==> config.mk <==
export PLATFORM = asap7
export DESIGN_NAME = fetch_ifid_stage
export DESIGN_NICKNAME = d
export VERILOG_FILES = /design/src/rtl/fetch_ifid_stage.sv
export SDC_FILE = /design/constraint.sdc
export NUM_CORES = 1
export LEC_CHECK = 0
export ABC_AREA = 1
export BUFFER_PORTS_ARGS = -buffer_cell BUFx2_ASAP7_75t_R
export CORE_ASPECT_RATIO = 0.8
export CORE_MARGIN = 1.5
export CORE_UTILIZATION = 60
export CORNER = WC
export CTS_CLUSTER_SIZE = 8
export DETAILED_ROUTE_END_ITERATION = 10
export GPL_TIMING_DRIVEN = 0
export PLACE_DENSITY = 0.95
export SETUP_SLACK_MARGIN = 5.0
export SYNTH_ARGS = -nofsm -noshare
export SYNTH_HDL_FRONTEND = slang
export SYNTH_SLANG_ARGS = --single-unit
==> constraint.sdc <==
# times in ps, capacitances in fF
create_clock -name clk -period 3950 [get_ports clk]
set_clock_uncertainty 10 [all_clocks]
set_input_delay 790 -clock clk [delete_from_list [all_inputs] [get_ports clk]]
set_output_delay 790 -clock clk [all_outputs]
set_load 2 [all_outputs]
==> src/rtl/fetch_ifid_stage.sv <==
// RV32 instruction fetch plus IF/ID register, one outstanding imem request at a time.
// Optional macro FETCH_ILLEGAL_CHECK_EN adds the registered id_illegal opcode check.
module fetch_ifid_stage #(
  parameter int              XLEN     = 32,
  parameter logic [XLEN-1:0] RESET_PC = '0
) (
  input  logic            clk,
  input  logic            rst,
  output logic            imem_req,
  output logic [XLEN-1:0] imem_addr,
  input  logic            imem_ready,
  input  logic            imem_rvalid,
  input  logic [XLEN-1:0] imem_rdata,
  input  logic            stall,
  input  logic            branch_taken,
  input  logic [XLEN-1:0] branch_target,
  output logic            id_valid,
  output logic [XLEN-1:0] id_pc,
  output logic [XLEN-1:0] id_instr,
  output logic [6:0]      id_opcode,
  output logic            id_illegal,
  output logic [1:0]      dbg_state
);

  // imem handshake: a request transfers on a cycle with imem_req & imem_ready;
  // imem_addr holds until then. The response arrives as a single imem_rvalid pulse.
  typedef enum logic [1:0] {
    S_REQ  = 2'd0,
    S_WAIT = 2'd1,
    S_HOLD = 2'd2
  } state_t;

  localparam logic [XLEN-1:0] NOP = XLEN'(32'h0000_0013);

  state_t          state;
  logic [XLEN-1:0] pc;
  logic [XLEN-1:0] hold_buf;
  logic [XLEN-1:0] load_word;
  logic            drop;
  logic            load_en;
  logic            req_accept;

  assign req_accept = (state == S_REQ) && imem_ready;
  assign imem_req   = (state == S_REQ) && !rst;
  assign imem_addr  = pc;
  assign id_opcode  = id_instr[6:0];
  assign dbg_state  = state;

  // IF/ID loads from the live response or from the hold buffer once decode frees up.
  always_comb begin
    load_en   = 1'b0;
    load_word = imem_rdata;
    if (!branch_taken && !stall) begin
      if (state == S_WAIT && imem_rvalid && !drop) begin
        load_en = 1'b1;
      end else if (state == S_HOLD) begin
        load_en   = 1'b1;
        load_word = hold_buf;
      end
    end
  end

  always_ff @(posedge clk or posedge rst) begin
    if (rst) begin
      state    <= S_REQ;
      pc       <= RESET_PC;
      drop     <= 1'b0;
      hold_buf <= NOP;
      id_valid <= 1'b0;
      id_pc    <= '0;
      id_instr <= NOP;
    end else if (branch_taken) begin
      pc       <= {branch_target[XLEN-1:2], 2'b00};
      id_valid <= 1'b0;
      // A request accepted earlier, or accepted in this very cycle, still owes a
      // response; wait for it and throw it away before fetching from the target.
      if ((state == S_WAIT && !imem_rvalid) || req_accept) begin
        drop  <= 1'b1;
        state <= S_WAIT;
      end else begin
        drop  <= 1'b0;
        state <= S_REQ;
      end
    end else begin
      if (load_en) begin
        id_valid <= 1'b1;
        id_pc    <= pc;
        id_instr <= load_word;
        pc       <= pc + XLEN'(4);
      end else if (!stall) begin
        id_valid <= 1'b0;
      end
      case (state)
        S_REQ: begin
          if (imem_ready) state <= S_WAIT;
        end
        S_WAIT: begin
          if (imem_rvalid) begin
            if (drop) begin
              drop  <= 1'b0;
              state <= S_REQ;
            end else if (stall) begin
              hold_buf <= imem_rdata;
              state    <= S_HOLD;
            end else begin
              state <= S_REQ;
            end
          end
        end
        S_HOLD: begin
          if (!stall) state <= S_REQ;
        end
        default: state <= S_REQ;
      endcase
    end
  end

`ifdef FETCH_ILLEGAL_CHECK_EN
  logic illegal_q;

  function automatic logic opcode_unsupported(input logic [6:0] op);
    return !(op == 7'b0110011 || op == 7'b0000011 ||
             op == 7'b0100011 || op == 7'b1100011);
  endfunction

  // Follows id_valid: set on load, held on stall, cleared with the slot.
  always_ff @(posedge clk or posedge rst) begin
    if (rst) begin
      illegal_q <= 1'b0;
    end else if (branch_taken) begin
      illegal_q <= 1'b0;
    end else if (load_en) begin
      illegal_q <= opcode_unsupported(load_word[6:0]);
    end else if (!stall) begin
      illegal_q <= 1'b0;
    end
  end

  assign id_illegal = illegal_q;
`else
  assign id_illegal = 1'b0;
`endif

endmodule

==> asap7_excerpts/config.mk <==
# Excerpt of asap7/config.mk
# A value set with ?= is a default, which the design's own settings replace.
export DONT_USE_CELLS          = *x1p*_ASAP7* *xp*_ASAP7*
export DONT_USE_CELLS          += SDF* ICG*
export PLACE_DENSITY ?= 0.60
export MIN_ROUTING_LAYER       ?= M2
export MIN_CLK_ROUTING_LAYER   ?= M4
export MAX_ROUTING_LAYER       ?= M7
==> asap7_excerpts/tech.lef <==
# Excerpt of asap7/lef/asap7_tech_1x_201209.lef
LAYER M1
  TYPE ROUTING ;
  DIRECTION VERTICAL ;
  PITCH 0.036 ;
  WIDTH 0.018 ;
END M1
LAYER M2
  TYPE ROUTING ;
  DIRECTION HORIZONTAL ;
  WIDTH 0.018 ;
  PITCH 0.045 0.036 ;
END M2
LAYER M3
  TYPE ROUTING ;
  DIRECTION VERTICAL ;
  PITCH 0.036 ;
  WIDTH 0.018 ;
END M3
LAYER M4
  TYPE ROUTING ;
  DIRECTION HORIZONTAL ;
  PITCH 0.048 ;
  WIDTH 0.024 ;
END M4
LAYER M5
  TYPE ROUTING ;
  DIRECTION VERTICAL ;
  PITCH 0.048 ;
  WIDTH 0.024 ;
END M5
LAYER M6
  TYPE ROUTING ;
  DIRECTION HORIZONTAL ;
  PITCH 0.064 ;
  WIDTH 0.032 ;
END M6
LAYER M7
  TYPE ROUTING ;
  DIRECTION VERTICAL ;
  PITCH 0.064 ;
  WIDTH 0.032 ;
  TYPE ROUTING ;
  DIRECTION VERTICAL ;
END M7
# Excerpt of asap7/lef/asap7sc7p5t_28_R_1x_220121a.lef
SITE asap7sc7p5t
  CLASS CORE ;
  SIZE 0.054 BY 0.270 ;
END asap7sc7p5t
==> asap7_excerpts/setRC.tcl <==
# Excerpt of asap7/setRC.tcl
# Resistance in kohm and capacitance in fF, per um of wire. Final timing uses extracted values instead.
set_layer_rc -layer M2 -resistance 4.62311E-02 -capacitance 1.84542E-01
set_layer_rc -layer M3 -resistance 3.63251E-02 -capacitance 1.53955E-01
set_layer_rc -layer M4 -resistance 2.03083E-02 -capacitance 1.89434E-01
set_layer_rc -layer M5 -resistance 1.93005E-02 -capacitance 1.71593E-01
set_layer_rc -layer M6 -resistance 1.18619E-02 -capacitance 1.76146E-01
set_layer_rc -layer M7 -resistance 1.25311E-02 -capacitance 1.47030E-01
set_wire_rc -signal -resistance 3.23151E-02 -capacitance 1.73323E-01
set_wire_rc -clock -resistance 5.13971E-02 -capacitance 1.44549E-01
==> asap7_excerpts/cells.lib <==
/* Excerpt of the cell library that the flow read, with its values unchanged. Cells: for some kinds
   of gate, the type with the most instances after synthesis (run 1). It also covers part of the
   worst setup path after synthesis (run 1). Some of that path's arcs have their delay table, with
   only the index points near the path's slews and loads. The other tables are samples, cut to their
   first index points. Units and nominal conditions, the same in each file, are given once.
   Everything else is left out. */
/* asap7/lib/NLDM/asap7sc7p5t_AO_RVT_SS_nldm_211120.lib.gz */
library (asap7sc7p5t_AO_RVT_SS_nldm_211120) {
  delay_model : table_lookup;
  capacitive_load_unit (1,ff);
  leakage_power_unit : "1pW";
  time_unit : "1ps";
  voltage_unit : "1V";
  nom_temperature : 100;
  nom_voltage : 0.63;
  operating_conditions (PVT_0P63V_100C) {
    process : 1;
    temperature : 100;
    voltage : 0.63;
  }
  cell (AO21x1_ASAP7_75t_R) {
    area : 0.08748;
    leakage_power () {
      value : 1595.57;
    }
    pin (Y) {
      direction : output;
      function : "(A1 * A2) + (B)";
      max_capacitance : 46.08;
    }
    pin (A1) {
      direction : input;
      capacitance : 0.514506;
      rise_capacitance : 0.514506;
      fall_capacitance : 0.50706;
    }
    pin (A2) {
      direction : input;
      capacitance : 0.528252;
      rise_capacitance : 0.528014;
      fall_capacitance : 0.528252;
    }
    pin (B) {
      direction : input;
      capacitance : 0.529141;
      rise_capacitance : 0.525341;
      fall_capacitance : 0.529141;
    }
  }
}
/* asap7/lib/NLDM/asap7sc7p5t_INVBUF_RVT_SS_nldm_220122.lib.gz */
library (asap7sc7p5t_INVBUF_RVT_SS_nldm_211120) {
  lu_table_template (delay_template_7x7_x1) {
    variable_1 : input_net_transition;
    variable_2 : total_output_net_capacitance;
  }
  cell (INVx1_ASAP7_75t_R) {
    area : 0.04374;
    pin (Y) {
      direction : output;
      function : "!A";
      max_capacitance : 46.08;
      timing () {
        related_pin : "A";
        timing_sense : negative_unate;
        timing_type : combinational;
        cell_rise (delay_template_7x7_x1) {
          index_1 ("5, 10");
          index_2 ("23.04, 46.08");
          values ( \
            "152.711, 299.817", \
            "154.471, 301.598" \
          );
        }
      }
    }
    pin (A) {
      direction : input;
      capacitance : 0.578766;
      rise_capacitance : 0.578766;
      fall_capacitance : 0.578112;
    }
  }
}
/* asap7/lib/NLDM/asap7sc7p5t_SEQ_RVT_SS_nldm_220123.lib */
library (asap7sc7p5t_SEQ_RVT_SS_nldm_220123) {
  power_lut_template (passive_power_template_7x1) {
    variable_1 : input_transition_time;
  }
  cell (DFFASRHQNx1_ASAP7_75t_R) {
    area : 0.37908;
    leakage_power () {
      value : 4004.39;
    }
    pin (QN) {
      direction : output;
      function : "IQN";
      max_capacitance : 46.08;
    }
    pin (CLK) {
      direction : input;
      capacitance : 0.433982;
      rise_capacitance : 0.433982;
      fall_capacitance : 0.433396;
      internal_power () {
        when : "(!D * !RESETN * !SETN * !QN)";
        rise_power (passive_power_template_7x1) {
          index_1 ("5, 10, 20");
          values ( \
            "0.212268, 0.210696, 0.208206" \
          );
        }
      }
    }
    pin (D) {
      direction : input;
      capacitance : 0.527811;
      rise_capacitance : 0.527811;
      fall_capacitance : 0.521693;
    }
    pin (RESETN) {
      direction : input;
      capacitance : 0.704025;
      rise_capacitance : 0.704025;
      fall_capacitance : 0.701066;
    }
    pin (SETN) {
      direction : input;
      capacitance : 1.02641;
      rise_capacitance : 1.02641;
      fall_capacitance : 1.0259;
    }
    ff (IQN,IQNN) {
      clear : "!SETN";
      clocked_on : "CLK";
      next_state : "!D";
      preset : "!RESETN";
    }
  }
}
/* asap7/lib/NLDM/asap7sc7p5t_SIMPLE_RVT_SS_nldm_211120.lib.gz */
library (asap7sc7p5t_SIMPLE_RVT_SS_nldm_211120) {
  lu_table_template (delay_template_7x7_x1) {
    variable_1 : input_net_transition;
    variable_2 : total_output_net_capacitance;
  }
  power_lut_template (power_template_7x7_x1) {
    variable_1 : input_transition_time;
    variable_2 : total_output_net_capacitance;
  }
  cell (AND3x1_ASAP7_75t_R) {
    area : 0.08748;
    pin (Y) {
      direction : output;
      function : "(A * B * C)";
      max_capacitance : 46.08;
      timing () {
        related_pin : "A";
        timing_sense : positive_unate;
        timing_type : combinational;
        cell_rise (delay_template_7x7_x1) {
          index_1 ("160, 320");
          index_2 ("1.44, 2.88");
          values ( \
            "70.3738, 81.1003", \
            "89.9313, 100.73" \
          );
        }
      }
    }
    pin (A) {
      direction : input;
      capacitance : 0.548668;
      rise_capacitance : 0.547046;
      fall_capacitance : 0.548668;
    }
    pin (B) {
      direction : input;
      capacitance : 0.511133;
      rise_capacitance : 0.511133;
      fall_capacitance : 0.501984;
    }
    pin (C) {
      direction : input;
      capacitance : 0.510343;
      rise_capacitance : 0.510343;
      fall_capacitance : 0.499426;
    }
  }
  cell (NOR2x1_ASAP7_75t_R) {
    area : 0.08748;
    leakage_power () {
      value : 1352.53;
    }
    pin (Y) {
      direction : output;
      function : "(!A * !B)";
      max_capacitance : 46.08;
      internal_power () {
        related_pin : "B";
        rise_power (power_template_7x7_x1) {
          index_1 ("5, 10, 20");
          index_2 ("0.72, 1.44, 2.88");
          values ( \
            "0.179063, 0.181669, 0.1831", \
            "0.174262, 0.177388, 0.180003", \
            "0.170389, 0.172932, 0.176836" \
          );
        }
      }
    }
    pin (A) {
      direction : input;
      capacitance : 0.940205;
      rise_capacitance : 0.913092;
      fall_capacitance : 0.940205;
    }
    pin (B) {
      direction : input;
      capacitance : 0.955654;
      rise_capacitance : 0.955654;
      fall_capacitance : 0.953931;
    }
  }
}
### Word-level counts from Yosys, hierarchy flattened

Cells that the tools add are included.

| word-level totals | value |
|---|---|
| memory bits (writable) | 0 |
| latch bits | 0 |
| input port bits | 70 |
| bits in read-only memories | 0 |
| memories kept | 0 |
| bits in registers | 132 |

| cells by class | value |
|---|---|
| div/mod/pow operators | 0 |
| $add $sub $neg | 1 |
| muxes and demuxes | 23 |
| shift-type cells | 0 |
| order comparisons | 0 |
| equality and inequality tests | 6 |
| bitwise gates (word level) | 2 |
| reductions and logical operators | 20 |
| multipliers | 0 |

Operators by type and width:

| kind | number |
|---|---|
| 32-bit two-way mux | 5 |
| 32-bit by 3-bit adder with 32-bit output (second input constant) | 1 |
| 2-bit two-way mux | 6 |
| 1-bit two-way mux | 11 |
| 3-bit != test (second input constant) | 3 |
| 1-bit logical AND | 6 |
| 2-bit one-hot mux with 3 select lines | 1 |
| 2-bit nonzero test | 3 |
| 1-bit logical NOT | 5 |
| 5-bit AND reduction | 1 |
| 2-bit AND reduction | 2 |
| 3-bit by 1-bit != test with 1-bit output (second input constant) | 1 |
| 3-bit AND reduction | 1 |
| 2-bit by 1-bit == test with 1-bit output (second input constant) | 1 |
| 2-bit == test (second input constant) | 1 |
| 2-bit logical NOT | 1 |
| 1-bit inverter | 2 |
| 1-bit logical OR | 1 |

### Depth between registers and ports, before layout

Gate-level depths: netlist (run 1).

| depth | value |
|---|---|
| depth after elaboration | 7 |
| gate-level depth with buffers | 9 |
| gate-level depth less buffers | 7 |

### Worst setup path after synthesis (run 1)

OpenSTA, ideal clock, no wires.

| path | value |
|---|---|
| path type | input to output |
| from | input rst |
| to | output imem_req |
| stages | 2 |
| path slack | 1549.8 ps |
| arrival time | 1600.2 ps |
| path through | INVx1 -> AND3x1 |

| between the ends | value |
|---|---|
| cells in the longest elaborated chain, start to end | 2 |

Ends and longest elaborated chain:

| item | line | source |
|---|---|---|
| from (decl) | 8 | `input logic rst,` |
| 1-bit logical NOT (no line) | n/a |  |
| 1-bit logical AND | 44 | `assign imem_req = (state == S_REQ) && !rst;` |
| to (decl) | 9 | `output logic imem_req,` |

Every way passes these cells.

### Worst setup path in the final report (run 1)

Same ends and word-level chain as after synthesis.

### The excerpt's cells in the synthesized netlist (run 1)

Cells by type:

| cell | number | area (µm²) |
|---|---|---|
| NOR2x1 | 184 | 16.096 |
| AO21x1 | 134 | 11.722 |
| DFFASRHQNx1 | 128 | 48.522 |
| INVx1 | 107 | 4.680 |
| AND3x1 | 3 | 0.262 |
| types not in the excerpt (17) | 231 | 22.861 |
| total | 787 | 104.145 |

### Cell delays on the worst setup path before layout (run 1)

OpenSTA, ideal clock, no wires.

| start of the path | value |
|---|---|
| path type | input to output |
| arrival at the input port | 790.0 ps |

Arcs:

| cell | arc | edges | input transition (ps) | output load (fF) | cell delay (ps) | output arrival (ps) |
|---|---|---|---|---|---|---|
| INVx1 | A->Y | fall->rise | 0.0 | 92.60 | 595.0 | 1385.0 |
| AND3x1 | A->Y | rise->rise | 1309.1 | 2.00 | 215.2 | 1600.2 |

| end of the path | value |
|---|---|
| arrival time | 1600.2 ps |
| required time | 3150.0 ps |
| path slack | 1549.8 ps |

==> results.toml, run 1 <==
[clock_network]
cts_buffer_depth = 2
clock_latency_ps = 125
cts_tree = "built"
hold_buffers = 0
ctsHtreeMaxLevel = 4
root_buffer = "BUFx4"
cts_sinks = 128
cts_setup_buffers = 0
cts_resized = 0
path_clk_slew_ps = 24
numCtsBuffers = 17

[critical_path]
cpPeakStageDelay_ps = 63
r2r-start = "dbg_state[0]$_DFFE_PP0P_"
path_common_cell = "BUFx2"
crit_fanout = 33
cp.arrival_ps = 1019
worst_setup_path_start_kind = "primary input"
crit_type = "in -> out"
path_cells = "BUFx2 > INVx4 > BUFx16f > AND3x1 > BUFx2"
slowest_stage = "BUFx16f"
required_ps = 3150
r2r_cells = 7
crit_path_end_kind = "primary output"
crit_family = "buffers and inverters"
crit_buf_inv = 4
rrSetupSlack_ps = 3453
reg2reg_to = "imem_addr[30]$_DFFE_PP0P_"

[floorplan]
die_y_um = 14.8
core_um2 = 171
rows = 43
die_w_um = 17.7
start_util_pct = 61.1
die-area_um2 = 262
ios = 178

[place]
portBuffers = 169
placed_cell_area_um2 = 126
place_hpwl_um = 1900
place.gp.congestion = 0.566

[timing]
hold_viol_final = 0
drv_slew = 0
min_period_ps = 1819
rsz0062_at_grt = "false"
slew_headroom_pct = 60.5
timing.fmax_mhz = 550
worst_pin_slew_ps = 126
period_share_pct = 46.0
fin_setup_tns_ps = 0
setup_viol = 0

[routing]
drt.antenna.violating_nets = 0
drt_iter0_drc = 96
wire_per_inst_um = 2.03
routed_via_density = 6.61
drcViolationCount = 0
drt_pass1_iterations = 4
wirelength_um = 2450
vias = 7990

[synthesis]
synth_comb_area_leader = "simple AND/OR/NAND/NOR gates"
syn_avg_cell_area_um2 = 0.132
yosys.area_share.simple_pct = 23.5
yosysTopAreaCell = "DFFASRHQNx1"
ys_warn_count = 1
yosysUniqueCellTypes = 22
synth_xor_area_share_pct = 2.00
yosysSeqAreaShare_pct = 46.6
synthAdderAreaFrac_pct = 0
synth_compound_area_share_pct = 19.6
syn_inst = 787
synth-seq-cells = 128
synth_top_cell_area_share_pct = 46.6
netlist_area_um2 = 104
synthTopCellsByArea = "DFFASRHQNx1, NOR2x1, AO21x1"

[layout]
antenna_cells = 0
areaGrowthSynthToFinish_pct = 26.0
ff_latch_area_um2 = 48.5
fin_nets = 1179
fill_cells = 836
multiInputGateArea_um2 = 46.9
mostFrequentLayoutCell = "BUFx2"
drive_above_1_share_pct = 27.3
final_cell_mix = "BUFx2, NOR2x1, AO21x1, DFFASRHQNx1, TIEHIx1"
final_area_um2 = 131

[power_and_ir_drop]
p_total_mw = 0.139
p_leak_nw = 1220
power_density_nw_per_um2 = 1060
ir_drop_mv = 0.572

[global_routing]
grt_pass1_vias = 7354
grt_max_degree = 36
grt_usage_pct = 11.4
overflow = 0
grt_pass1_wl_um = 3820

[hold_path]
min_from = "imem_addr[4]$_DFFE_PP0P_"
whs_endpoint = "imem_addr[4]$_DFFE_PP0P_"
hp-class = "reg -> reg"
whs_path_depth = 1

[job]
drv_cap = 0

[outcome]
outcome = "completed"
## registers in the layout, indices dropped and copies added, names as in the netlist
| register | flops |
|---|---|
| hold_buf | 32 |
| id_instr | 32 |
| id_valid | 1 |
| drop | 1 |
| imem_addr | 30 |
| dbg_state | 2 |
| id_pc | 30 |
## cell type report
type / instances / share of cell area [%]
buffer: 50 / 2.91
clock buffer: 20 / 2.93
clock inverter: 12 / 1.23
inverter: 109 / 3.69
multi-input combinational: 498 / 35.8
sequential: 128 / 37.0
tap: 86 / 1.91
tie: 133 / 4.43
timing repair buffer: 172 / 10.1
## synthesized netlist by cell type
| master | number |
|---|---|
| OR2x2 | 1 |
| TIELOx1 | 1 |
| INVx2 | 2 |
| NAND3x1 | 2 |
| INVx1 | 107 |
| OR3x1 | 3 |
| AOI21x1 | 32 |
| OAI21x1 | 40 |
| XOR2x2 | 13 |
| NOR2x1 | 184 |
| AND2x2 | 33 |
| BUFx2 | 38 |
| AOI22x1 | 1 |
| AND4x1 | 2 |
| TIEHIx1 | 1 |
| AO21x1 | 134 |
| OA21x2 | 1 |
| AND3x1 | 3 |
| NAND2x2 | 1 |
| BUFx3 | 12 |
| DFFASRHQNx1 | 128 |
| NAND2x1 | 48 |
## layer usage
| layer | GRT usage [%] | up-vias | wire length [µm] |
|---|---|---|---|
| M1 | - | 2943 | - |
| M2 | 26.8 | 4233 | 856 |
| M6 | 0 | 0 | 0 |
| M5 | 3.94 | 0 | 122 |
| M7 | 0 | - | 0 |
| M4 | 3.47 | 118 | 334 |
| M3 | 22.1 | 696 | 1140 |
## kinds of logic (layout without fill, tap and decap cells)
group / after synthesis / count (layout)
compound gates: 208 / 208
xor+xnor: 13 / 13
buf+inv: 159 / 363
flops: 128 / 128
other cells: 2 / 133
simple gates: 277 / 277
## worst max path at each step
stage          start        to  depth (start not counted)
6_report         rst  imem_req                          5
5_1_grt          rst  imem_req                          5
4_1_cts          rst  imem_req                          5
3_5_place_dp     rst  imem_req                          5
3_3_place_gp     rst  imem_req                          4
2_1_floorplan    rst  imem_req                          2
## through the flow
step                setup WS, ps  std cells  hold WS (ps)  util (%)
CTS                         2131       1208          85.2      76.9
global route                2115       1208          89.8      76.9
floorplan                   1550        918          77.3         -
global placement            1298       1173          79.5      73.1
finish                      2131       1208          85.2      76.9
detailed placement          2132       1176          80.3      73.7
## where the power goes
group / switching [mW] / leakage (nW) / internal [mW] / total, mW
clock network: 0.0135 / 99.4 / 0.0173 / 0.0309
registers: 0.0105 / 301 / 0.0464 / 0.0572
logic: 0.0246 / 823 / 0.0260 / 0.0514
total: 0.0485 / 1220 / 0.0897 / 0.139
Note: power is estimated with default switching activity, not from simulation.
==> run 2, diff against run 1 <==
- CORE_UTILIZATION: 60 -> 50
- PLACE_DENSITY: 0.95 -> 0.9
- clock period: 3950 -> 1580 ps (I/O delays scaled with it)
==> results.toml, run 2 (synthesis results as in run 1) <==
[layout]
fill_cells = 1072
final_cell_mix = "BUFx2, NOR2x1, AO21x1, DFFASRHQNx1, TIEHIx1"
reg_top3 = "hold_buf (32), id_instr (32)"
mostFrequentLayoutCell = "BUFx2"
stdcell_count = 1213
drive_above_1_share_pct = 27.1
areaGrowthSynthToFinish_pct = 25.9
final_area_um2 = 131
fin_util_pct = 64.2
fin_nets = 1179
antenna_cells = 0

[critical_path]
crit_buf_inv = 5
r2r-start = "dbg_state[0]$_DFFE_PP0P_"
crit_path_end_kind = "primary output"
required_ps = 1254
slowest_stage = "BUFx16f"
crit_type = "in -> out"
cpPeakStageDelay_ps = 59
setup.worst_path.start = "rst"
rrSetupSlack_ps = 1092
crit_fanout = 38
cp.arrival_ps = 628
crit_family = "buffers and inverters"
path_cells = "BUFx2 > INVx4 > BUFx16f > BUFx16f > AND3x1 > BUFx2"
worst_setup_path_start_kind = "primary input"

[timing]
period_share_pct = 60.3
drv_slew = 0
slew_headroom_pct = 61.2
setup_viol = 0
hold_viol_final = 0
setup_ws_ps = 626
rsz0062_at_grt = "false"
worst_pin_slew_ps = 124
hold_slack_ps = 81.6
min_period_ps = 954
fin_setup_tns_ps = 0
timing.fmax_mhz = 1050

[floorplan]
core_um2 = 204
rows = 47
die_w_um = 19.1
ios = 178
die-area_um2 = 304
start_util_pct = 51.0
die_y_um = 15.9

[routing]
drt.antenna.violating_nets = 0
drcViolationCount = 0
wirelength_um = 2480
wire_per_inst_um = 2.05
drt_pass1_iterations = 4
routed_via_density = 6.52
vias = 7911
drt_iter0_drc = 137

[clock_network]
clock_latency_ps = 123
hold_buffers = 0
cts_buffer_depth = 2
numCtsBuffers = 17
cts_sinks = 128
root_buffer = "BUFx4"
cts_setup_buffers = 0
cts_tree = "built"
ctsHtreeMaxLevel = 4
cts_resized = 0
path_clk_slew_ps = 22

[power_and_ir_drop]
ir_drop_mv = 1.37
p_total_mw = 0.349
p_leak_nw = 1230
power_density_nw_per_um2 = 2660

[place]
placed_cells = 1184
place.gp.congestion = 0.562
place_hpwl_um = 1940
dp_slack_ps = 656
portBuffers = 169
placed_cell_area_um2 = 126

[global_routing]
overflow = 0
grt_pass1_wl_um = 3880
grt_max_degree = 39
grt_pass1_vias = 7529
grt_usage_pct = 9.99

[outcome]
outcome = "completed"

[job]
drv_cap = 0

[hold_path]
min_from = "imem_addr[4]$_DFFE_PP0P_"
hp-class = "reg -> reg"
-- run 2: final timing paths --
check                                             to  cells after the start
max reg2reg                imem_addr[30]$_DFFE_PP0P_                      7
max in group asynchronous    hold_buf[4]$_DFFE_PP1P_                      4
min in group asynchronous      id_pc[17]$_DFFE_PP0P_                      2
min                         imem_addr[4]$_DFFE_PP0P_                      1
max                                         imem_req                      6
min reg2reg                 imem_addr[4]$_DFFE_PP0P_                      1
-- run 2: worst register-to-register path, stage by stage (launching register included) --
cell and delay [ps]:
DFFASRHQNx1 116, INVx2 34, NAND3x1 32, OAI21x1 56, BUFx2 74, BUFx2 75
OAI21x1 32, OAI21x1 22
-- run 2: layer usage --
layer / wire length, µm / part of all wire (%) / up-vias / track usage (%)
M1: - / - / 2940 / -
M2: 893 / 36 / 4189 / 23.2
M3: 1120 / 45 / 651 / 18.9
M4: 335 / 13 / 131 / 3.70
M5: 132 / 5.3 / 0 / 3.26
M6: 0 / 0 / 0 / 0
M7: 0 / 0 / - / 0
-- run 2: power breakdown --
| group | internal (mW) | total, mW | switching (mW) |
|---|---|---|---|
| Sequential | 0.116 | 0.142 | 0.0255 |
| Combinational | 0.0649 | 0.127 | 0.0617 |
| Clock | 0.0511 | 0.0797 | 0.0285 |
| Total | 0.232 | 0.349 | 0.116 |
-- run 2: layout make-up --
cell class,count,area [µm²],share of cell area (%)
plain buffers,50,3.82,2.91
clock buffers,27,5.03,3.84
clock inverters,2,0.175,0.133
multi-input cells,498,46.9,35.8
tie cells,133,5.82,4.44
well taps,94,2.74,2.09
flip-flops and latches,128,48.5,37.0
repair buffers,172,13.3,10.1
inverters,109,4.84,3.69
==> run 3, diff against run 2 <==
- clock period: 1580 -> 820 ps (I/O delays scaled with it)
==> results.toml, run 3 (synthesis results as in run 1) <==
[power_and_ir_drop]
ir_drop_mv = 2.67
p_int_mw = 0.437
sw_frac_of_total_pct = 34.0
p_clk_share_pct = 22.1
p_leak_nw = 1220
p_seq_share_pct = 41.1
comb_power_share_pct = 36.8
power_density_nw_per_um2 = 5080
p_switching_mw = 0.226

[critical_path]
crit_fanout = 46
rrSetupSlack_ps = 325
r2r-start = "dbg_state[0]$_DFFE_PP0P_"
r2r_cells = 7
crit_type = "in -> out"
required_ps = 646
crit_path_end_kind = "primary output"
reg2reg_to = "imem_addr[30]$_DFFE_PP0P_"
cp.arrival_ps = 419
worst_setup_path_start_kind = "primary input"

[routing]
vias = 7895
drt_iter0_drc = 131
dr_wl_m3_um = 1080
wirelength_um = 2450
drcViolationCount = 0
drt-m2-wl_um = 881
drt.antenna.violating_nets = 0
top_layer_used = "M5"
wl_m4_um = 345
wire_per_inst_um = 2.01
drt_pass1_iterations = 4
routed_via_density = 6.50

[layout]
reg_top3 = "hold_buf (32), id_instr (32)"
antenna_cells = 0
fin_nets = 1178
fill_cells = 1082
stdcell_count = 1214
final_cell_mix = "BUFx2, NOR2x1, AO21x1, DFFASRHQNx1, TIEHIx1"
drive_above_1_share_pct = 27.1
mostFrequentLayoutCell = "BUFx2"
areaGrowthSynthToFinish_pct = 25.6

[clock_network]
cts_setup_buffers = 0
cts_buffer_depth = 2
path_clk_slew_ps = 22
cts_tree = "built"
root_buffer = "BUFx4"
hold_buffers = 0
numCtsBuffers = 17
cts_sinks = 128
cts_resized = 0
clock_latency_ps = 124
ctsHtreeMaxLevel = 4

[place]
placed_cells = 1183
portBuffers = 169
place_hpwl_um = 1910
place.gp.congestion = 0.558

[timing]
rsz0062_at_grt = "false"
hold_slack_ps = 53.6
fin_setup_tns_ps = 0
hold_viol_final = 0
period_share_pct = 72.3
min_period_ps = 593
drv_slew = 0
slew_headroom_pct = 62.5
timing.fmax_mhz = 1690
worst_pin_slew_ps = 120
setup_viol = 0

[global_routing]
overflow = 0
grt_pass1_vias = 7444
grt_pass1_wl_um = 3820
grt_max_degree = 50
grt_usage_pct = 9.87

[floorplan]
ios = 178
start_util_pct = 51.0
core_um2 = 204
die_w_um = 19.1
rows = 47
die_y_um = 15.9
die-area_um2 = 304

[outcome]
outcome = "completed"

[hold_path]
hp-class = "in -> async"

[job]
drv_cap = 0
==> run 3: cell types whose count changed in the layout (fill, tap and decap cells not counted), sizes merged <==
| cell | change |
|---|---|
| BUF | -4 |
| INV | +5 |
==> run 3: final cells by class <==
type,instances,area [µm²],area share (%)
repair buffers,171,13.2,10.1
clock inverters,7,0.598,0.457
tie cells,133,5.82,4.45
plain buffers,50,3.82,2.92
flip-flops and latches,128,48.5,37.1
clock buffers,24,4.37,3.34
multi-input cells,498,46.9,35.9
well taps,94,2.74,2.09
inverters,109,4.87,3.72
==> run 3: layer usage <==
| layer | up-vias | track usage, % |
|---|---|---|
| M1 | 2940 | - |
| M2 | 4191 | 23.0 |
| M3 | 641 | 18.3 |
| M4 | 123 | 4.10 |
| M5 | 0 | 3.18 |
| M6 | 0 | 0 |
| M7 | - | 0 |
==> run 3: worst max-delay path by stage <==
stage                     from       end  slack, ps
after floorplan            rst  imem_req         47
after global placement     rst  imem_req       -118
after detailed placement   rst  imem_req        242
after CTS                  rst  imem_req        238
after global routing       rst  imem_req        223
final                      rst  imem_req        227
==> run 3: power by group through the flow <==
| stage | Combinational [mW] | Sequential, mW | Clock (mW) |
|---|---|---|---|
| 2_1_floorplan | 0.172 | 0.270 | 0 |
| 3_3_place_gp | 0.240 | 0.274 | 0 |
| 3_5_place_dp | 0.245 | 0.275 | 0 |
| 4_1_cts | 0.246 | 0.273 | 0.149 |
| 5_1_grt | 0.258 | 0.277 | 0.154 |
| 6_report | 0.244 | 0.273 | 0.147 |
==> run 3: metrics by stage <==
step                      worst slack (ps)  total power, mW  area, µm²  util (%)
final                                  227            0.664        131      64.1
after global routing                   223            0.689        131      64.1
after CTS                              238            0.668        131      64.1
after detailed placement               242            0.520        126      61.6
after global placement                -118            0.515        125      61.2
after floorplan                       47.4            0.442        110         -
==> run 3: critical path, cell delays in order <==
cell and delay (ps):
BUFx2 32, INVx6 45, BUFx24 63, AND3x1 52, BUFx2 33
